<file path="config.mk">
export PLATFORM = ihp-sg13g2
export DESIGN_NAME = instr_decode
export DESIGN_NICKNAME = d
export VERILOG_FILES = /design/src/rtl/instr_decode.sv
export SDC_FILE = /design/constraint.sdc
export NUM_CORES = 1
export LEC_CHECK = 0
export BUFFER_PORTS_ARGS = -buffer_cell sg13g2_buf_2
export CAP_MARGIN = 10
export CORE_ASPECT_RATIO = 0.6
export CORE_MARGIN = 22
export CORE_UTILIZATION = 48
export CTS_CLUSTER_SIZE = 7
export DETAILED_ROUTE_END_ITERATION = 16
export PLACE_DENSITY = 0.74
export SLEW_MARGIN = 5
export SYNTH_ARGS = -nofsm -noshare
export SYNTH_HDL_FRONTEND = slang
export SYNTH_SLANG_ARGS = --single-unit
</file>
<file path="constraint.sdc">
create_clock -name clk_i -period 2.4 [get_ports clk_i]
set_input_delay 0.24 -clock clk_i [delete_from_list [all_inputs] [get_ports clk_i]]
set_output_delay 0.24 -clock clk_i [all_outputs]
set_load 0.05 [all_outputs]
</file>
<file path="src/rtl/instr_decode.sv">
`timescale 1ns/1ps
`default_nettype none
// ============================================================================
// Module      : instr_decode
// Description : Registered instruction decode stage. Decodes 32-bit words
//               into register indices, sign-extended immediate and control
//               strobes; a main output register plus a skid register give
//               full throughput under downstream back-pressure.
// Revision    : 1.0 - initial release
// ============================================================================
module instr_decode #(
  parameter int DATAWIDTH = 32
) (
  input  logic                 clk_i,
  input  logic                 rst_i,
  input  logic                 in_valid_i,
  output logic                 in_ready_o,
  input  logic [31:0]          instr_i,
  input  logic                 flush_i,
  output logic                 out_valid_o,
  input  logic                 out_ready_i,
  output logic [4:0]           ra_o,
  output logic [4:0]           rb_o,
  output logic [4:0]           rd_o,
  output logic [DATAWIDTH-1:0] imm_o,
  output logic [2:0]           alu_op_o,
  output logic                 use_imm_o,
  output logic                 reg_write_o,
  output logic                 mem_read_o,
  output logic                 mem_write_o,
  output logic                 branch_o,
  output logic [1:0]           br_cond_o,
  output logic                 illegal_o,
  output logic [7:0]           illegal_cnt_o
);

  localparam logic [3:0] c_op_addi = 4'd7;
  localparam logic [3:0] c_op_lw   = 4'd8;
  localparam logic [3:0] c_op_sw   = 4'd9;
  localparam logic [3:0] c_op_beq  = 4'd10;
  localparam logic [3:0] c_op_bgt  = 4'd11;
  localparam logic [3:0] c_op_bge  = 4'd12;
  localparam logic [2:0] c_alu_add = 3'd0;
  localparam logic [2:0] c_alu_sub = 3'd1;
  localparam logic [7:0] c_cnt_max = 8'd255;

  typedef struct packed {
    logic [4:0]           ra;
    logic [4:0]           rb;
    logic [4:0]           rd;
    logic [DATAWIDTH-1:0] imm;
    logic [2:0]           alu_op;
    logic                 use_imm;
    logic                 reg_write;
    logic                 mem_read;
    logic                 mem_write;
    logic                 branch;
    logic [1:0]           br_cond;
    logic                 illegal;
  } bundle_t;

  bundle_t    w_dec;
  bundle_t    r_main;
  bundle_t    r_skid;
  logic       r_main_valid;
  logic       r_skid_valid;
  logic [7:0] r_illegal_cnt;
  logic       w_accept;
  logic       w_consume;
  logic [3:0] w_opcode;

  assign w_opcode  = instr_i[3:0];
  // A word can only be offered while skid is empty, so acceptance never
  // coincides with a skid-to-main transfer.
  assign w_accept  = in_valid_i & ~r_skid_valid;
  assign w_consume = r_main_valid & out_ready_i;

  // Decode the incoming word so both storage entries hold finished bundles
  always_comb begin
    w_dec           = '0;
    w_dec.ra        = instr_i[18:14];
    w_dec.rb        = instr_i[13:9];
    w_dec.rd        = instr_i[8:4];
    w_dec.imm       = {{(DATAWIDTH-13){instr_i[31]}}, instr_i[31:19]};
    if (w_opcode <= 4'd6) begin
      w_dec.alu_op    = w_opcode[2:0];
      w_dec.reg_write = 1'b1;
    end else begin
      case (w_opcode)
        c_op_addi: begin
          w_dec.alu_op    = c_alu_add;
          w_dec.use_imm   = 1'b1;
          w_dec.reg_write = 1'b1;
        end
        c_op_lw: begin
          w_dec.alu_op    = c_alu_add;
          w_dec.use_imm   = 1'b1;
          w_dec.mem_read  = 1'b1;
          w_dec.reg_write = 1'b1;
        end
        c_op_sw: begin
          w_dec.alu_op    = c_alu_add;
          w_dec.use_imm   = 1'b1;
          w_dec.mem_write = 1'b1;
        end
        c_op_beq, c_op_bgt, c_op_bge: begin
          w_dec.alu_op    = c_alu_sub;
          w_dec.branch    = 1'b1;
          w_dec.br_cond   = 2'(w_opcode - c_op_beq);
        end
        default: begin
          w_dec.illegal   = 1'b1;
        end
      endcase
    end
  end

  // Main/skid storage: flush wins, then skid drain, then normal accept
  always_ff @(posedge clk_i or posedge rst_i) begin
    if (rst_i) begin
      r_main_valid <= 1'b0;
      r_skid_valid <= 1'b0;
      r_main       <= '0;
      r_skid       <= '0;
    end else if (flush_i) begin
      r_main_valid <= 1'b0;
      r_skid_valid <= 1'b0;
    end else if (r_skid_valid) begin
      if (w_consume) begin
        r_main       <= r_skid;
        r_main_valid <= 1'b1;
        r_skid_valid <= 1'b0;
      end
    end else if (w_accept) begin
      if (!r_main_valid || out_ready_i) begin
        r_main       <= w_dec;
        r_main_valid <= 1'b1;
      end else begin
        r_skid       <= w_dec;
        r_skid_valid <= 1'b1;
      end
    end else if (w_consume) begin
      r_main_valid <= 1'b0;
    end
  end

  // Saturating count of illegal words that survive their arrival cycle
  always_ff @(posedge clk_i or posedge rst_i) begin
    if (rst_i) begin
      r_illegal_cnt <= 8'd0;
    end else if (w_accept && !flush_i && w_dec.illegal && r_illegal_cnt != c_cnt_max) begin
      r_illegal_cnt <= r_illegal_cnt + 8'd1;
    end
  end

  // Ready depends only on stored state, never on out_ready_i
  assign in_ready_o    = ~r_skid_valid;
  assign out_valid_o   = r_main_valid;
  assign ra_o          = r_main.ra;
  assign rb_o          = r_main.rb;
  assign rd_o          = r_main.rd;
  assign imm_o         = r_main.imm;
  assign alu_op_o      = r_main.alu_op;
  assign use_imm_o     = r_main.use_imm;
  assign reg_write_o   = r_main.reg_write;
  assign mem_read_o    = r_main.mem_read;
  assign mem_write_o   = r_main.mem_write;
  assign branch_o      = r_main.branch;
  assign br_cond_o     = r_main.br_cond;
  assign illegal_o     = r_main.illegal;
  assign illegal_cnt_o = r_illegal_cnt;

endmodule
`default_nettype wire

</file>
[Word level (Yosys, flattened, before mapping)]
Index checks and enable logic that the tools add are counted.
Word-level totals
  register bits: 107
  bits of input ports: 37
  logic and storage cells: 87
Cells by class
  add/subtract/negate cells: 2
  magnitude comparators: 1
  equality and inequality tests: 10
  muxes and demuxes: 26
  bitwise operators: 5
  reduce and logical (&&, ||, !) cells: 16
Operator list (count)
  $mux 58: 4
  $eq 4x4->1 const B: 5
  $mux 1: 19
  $add 8x1->8 const B: 1
  $ne 8x8->1 const B: 1
  $reduce_and 4->1: 2
  $mux 3: 2
  $mux 6: 1
  $reduce_or 3->1: 2
  $reduce_or 6->1: 1
  $eq 4x3->1 const B: 1
  $le 4x3->1 const B: 1
  $ne 4x3->1 const B: 1
  $reduce_bool 2->1: 2
  $logic_and 1x1->1: 3
  $ne 3x2->1 const B: 1
  $not 1->1: 3
  $reduce_and 3->1: 1
  $reduce_bool 3->1: 1
  $and 1x1->1: 2
  $logic_not 1->1: 2
  $ne 2x1->1 const B: 1
  $reduce_or 2->1: 1
  $sub 2x2->2 const B: 1
  $logic_or 1x1->1: 1

[Longest topological paths before layout]
  word-level depth: 7
  mapped depth: 7
  mapped depth without buffers: 4

[Worst setup path after synthesis]
OpenSTA, ideal clock, no wires.
  path type: register to register
  start: reg r_main_valid, in the netlist out_valid_o
  end: reg r_skid[22] (netlist bit)
  arrival time: 1.078 ns
  required time: 2.278 ns
  slack: 1.200 ns
  cell stages (with the launch flop): 5
  buffers on the path: 1
  period minus slack after synthesis: 1.200 ns
  path through: dfrbpq_1 > inv_1 > nor4_2 > buf_1 > mux2_1
On the way
  cells in the longest elaborated chain, start to end: 4
RTL lines
  start, declared: line 65  | logic r_main_valid;
  start signal, assigned: line 121  | r_main_valid <= 1'b0;
  start signal, assigned: line 126  | r_main_valid <= 1'b0;
  start signal, assigned: line 131  | r_main_valid <= 1'b1;
  $logic_not 1->1: line 135  | if (!r_main_valid || out_ready_i) begin
  $logic_or 1x1->1: line 135
  $not 1->1 (no source line)
  $reduce_and 4->1 (no source line)
  end signal, assigned: line 139  | r_skid <= w_dec;
  end, declared: line 64  | bundle_t r_skid;
Every way passes these cells.
A chain may end at the register's enable or synchronous reset.

[Final worst setup path]
  start: reg r_skid_valid
  end: reg r_skid[17] (netlist bit)
On the way
  cells in the longest elaborated chain, start to end: 3
RTL lines
  start, declared: line 66  | logic r_skid_valid;
  start signal, assigned: line 122  | r_skid_valid <= 1'b0;
  start signal, assigned: line 127  | r_skid_valid <= 1'b0;
  start signal, assigned: line 132  | r_skid_valid <= 1'b0;
  $not 1->1 (no source line) *
  $and 1x1->1: line 75  | assign w_accept = in_valid_i & ~r_skid_valid;
  $reduce_and 4->1 (no source line) *
Mark *: on every way between the ends. The rest lies on a longest branch, timed or not.

==> flow_summary_export.csv <==
group,metric,value,unit
run,drv_cap,0,
placement,finalWeightedCongestion,0.5423,
setup_path,arrival,1.58,ns
floorplanning,chipWidth,203.7,um
sta,finalMaxSlewViolations,0,
global_routing,grt_max_degree,17,
power,powerDensity,530.0,nW/um^2
logic_synthesis,yosys-top-cells-count,"dfrbpq_1 (88), a21oi_1 (61), mux2_1 (39), buf_1 (37), nor2_1 (33)",
run_status,violations,"max-fanout violations",
cts,clk_pin_slew,0.03,ns
sta,finalSetupViolCount,0,
setup_path,critPathMostFrequentCell,"buf_1",
cells_and_area,syn_to_final_growth,23.75,%
cells_and_area,seqCellArea,4311,um^2
sta,fin_tns_setup,0,ns
setup_path,ff2ff_setup_slack,1.00,ns
cells_and_area,multiInputGateArea,2647,um^2
floorplanning,tapCellCount,0,
setup_path,critPathKind,"reg2reg",
sta,hold_violations,0,
detailed_routing,drt-total-wl,14390,um
cells_and_area,fillers,767,
detailed_routing,wl_per_cell,27.36,um
setup_path,cpLargestDelayFamily,"buffers and inverters",
cts,cts_root_buf,"buf_8",
sta,max_slew_margin,89.38,%
run_status,status,"finished with violations",
detailed_routing,firstDrtPassIters,4,
placement,place_area,8301,um^2
setup_path,worstPathMaxFanout,8,
cts,clock_sinks,88,
detailed_routing,drt_iter0_markers,126,
sta,period_needed,1.399,ns
global_routing,grt_pass1_vias,3446,
logic_synthesis,syn_avg_cell_area,18.75,um^2
cells_and_area,drive_gt1_share,23.57,%
floorplanning,die_area,28490,um^2
cts,cts_max_level,4,
setup_path,critPathBufInv,3,
cts,worst_skew_pair.late_latency,0.30,ns
detailed_routing,num_vias,3144,
logic_synthesis,syn_nets,429,
logic_synthesis,yosysTopAreaCell,"dfrbpq_1",
logic_synthesis,seq_area_frac_synth,58.67,%
logic_synthesis,synth_ff_type,"dfrbpq_1",
logic_synthesis,post-synth-top-count-cell,"dfrbpq_1",
floorplanning,pin_count,105,
cts,cts_buffers,17,
cells_and_area,fin_area,9094,um^2
detailed_routing,ant_nets,0,
cells_and_area,layout.nets,557,
logic_synthesis,synth_seq_cells,88,
setup_path,cp_cell_sequence,"buf_1 > nand2b_2 > or4_1 > buf_1 > buf_1 > mux2_1",
logic_synthesis,syn_inst,392,
setup_path,required,2.58,ns
sta,worst_slew_pin_slew,0.2662,ns
global_routing,track_usage,6.893,%
setup_path,critPathCaptureType,"flip-flop",
setup_path,cpMaxStageDelayCell,"or4_1",
sta,timing.fmax,714.6,MHz
sta,drv_fanout,1,
cts,clk_path_buf_depth,2,
logic_synthesis,synth.area.top_cells,"dfrbpq_1 (59%), mux2_1 (9.6%), a21oi_1 (7.5%)",
power,vdd_drop_max,4529,uV
min_path,hp-class,"in2reg",
global_routing,grt_overflow,0,
placement,dp_hpwl,11550,um
sta,finClkSkew,0.006795,ns
floorplanning,fp-row-count,25,
cells_and_area,insertedDiodeCount,0,
logic_synthesis,yosysWarnings,1,
cts,cts_tree,"done",
cts,cts_setup_buffers,0,
cts,cts_resized,0,
setup_path,cp-start-kind,"flip-flop",
global_routing,antenna_found_initial,0,
global_routing,grt_pass1_wl,22150,um
floorplanning,initial_core_util,48.80,%
power,leakage,0.4387,uW
placement,numPortBuffers,104,
logic_synthesis,synth_cell_type_count,26,
floorplanning,die_h,139.8,um
sta,rsz0062_at_grt,"no",
detailed_routing,route.detailed.drc,0,
logic_synthesis,synth.top_cell.area_share,58.67,%
setup_path,critPathMaxStageDelay,0.26,ns
logic_synthesis,syn_area,7348,um^2
sta,min_period_over_period,58.31,%
floorplanning,core,15060,um^2
cts,ctsHoldBuffers,0,
detailed_routing,viasPerCell,5.977,
[cells by family (layout without fill, tap and decap cells)]
kind of cell	count (synthesis)	after routing	synth area share, %
simple gates	119	119	14.10
xor+xnor	4	4	0.7901
mux	39	39	9.630
compound gates	90	90	11.50
buf+inv	52	186	5.309
flops	88	88	58.67
[worst register-to-register path: stages (launching register included)]
cell	delay, ns
dfrbpq_1	0.18
buf_1	0.13
nand2b_2	0.17
or4_1	0.26
buf_1	0.15
buf_1	0.20
mux2_1	0.18
[worst paths after layout]
check | to | cells past startpoint | startpoint
hold / removal | out_valid_o$_DFFE_PP0P_ | 2 | flush_i
hold reg to reg | r_skid[1]$_DFFE_PP0P_ | 2 | r_skid[1]$_DFFE_PP0P_
setup reg to reg | r_skid[17]$_DFFE_PP0P_ | 6 | r_skid_valid$_DFF_PP0_
min in group asynchronous | imm_o[7]$_DFFE_PP0P_ | 3 | rst_i
max in group asynchronous | rb_o[2]$_DFFE_PP0P_ | 4 | rst_i
setup / recovery | r_skid[17]$_DFFE_PP0P_ | 6 | r_skid_valid$_DFF_PP0_
[state kept, by name, indices dropped and copies added, names as in the netlist]
register / cells
branch_o: 1
rd_o: 5
imm_o: 13
mem_write_o: 1
rb_o: 5
illegal_cnt_o: 8
ra_o: 5
out_valid_o: 1
reg_write_o: 1
illegal_o: 1
mem_read_o: 1
r_skid_valid: 1
r_skid: 39
br_cond_o: 2
alu_op_o: 3
use_imm_o: 1
[cell type report]
cell class / instances / area share (%)
multi-input combinational: 252 / 29.11
inverter: 8 / 0.4789
clock buffer: 17 / 8.240
clock inverter: 8 / 0.4789
sequential: 88 / 47.41
timing repair buffer: 153 / 14.29
[through the flow]
step	power (uW)	hold slack [ns]	std cells	utilization, %	setup slack [ns]
global route	4975	0.1140	526	60.39	0.8464
CTS	4854	0.1151	526	60.39	0.9950
floorplan	3113	0.2626	392	-	0.4307
finish	4819	0.1243	526	60.39	1.001
global placement	3365	0.2749	501	55.12	1.057
detailed placement	3382	0.2789	501	55.12	0.9985
[routing by layer]
layer	vias to the layer above	wire [um]	GRT usage [%]
Metal5	-	11	0
Metal4	2	153	0
Metal3	39	7337	12.72
Metal2	1456	6891	15.07
Metal1	1647	-	-
[cell usage in the layout (no fill, tap or decap)]
cell type	netlist	routed
a21o_1	2	2
a21oi_1	61	61
a221oi_1	2	2
a22oi_1	6	6
and2_1	31	31
and4_1	2	2
buf_1	37	49
buf_16	0	16
buf_2	6	104
buf_8	1	1
dfrbpq_1	88	88
inv_1	8	16
mux2_1	39	39
nand2_1	24	24
nand2b_1	5	5
nand2b_2	1	1
nand3_1	5	5
nand3b_1	1	1
nand4_1	4	4
nor2_1	33	33
nor2b_1	7	7
nor4_1	1	1
nor4_2	2	2
o21ai_1	19	19
or2_1	2	2
or4_1	1	1
xnor2_1	4	4
[power by group]
group / internal, uW / switching (uW) / total (uW)
sequential: 2370 / 112 / 2490
combinational: 286 / 585 / 871
clock: 1010 / 455 / 1460
total: 3670 / 1150 / 4820
No activity file was read; power rests on OpenSTA's default activity.
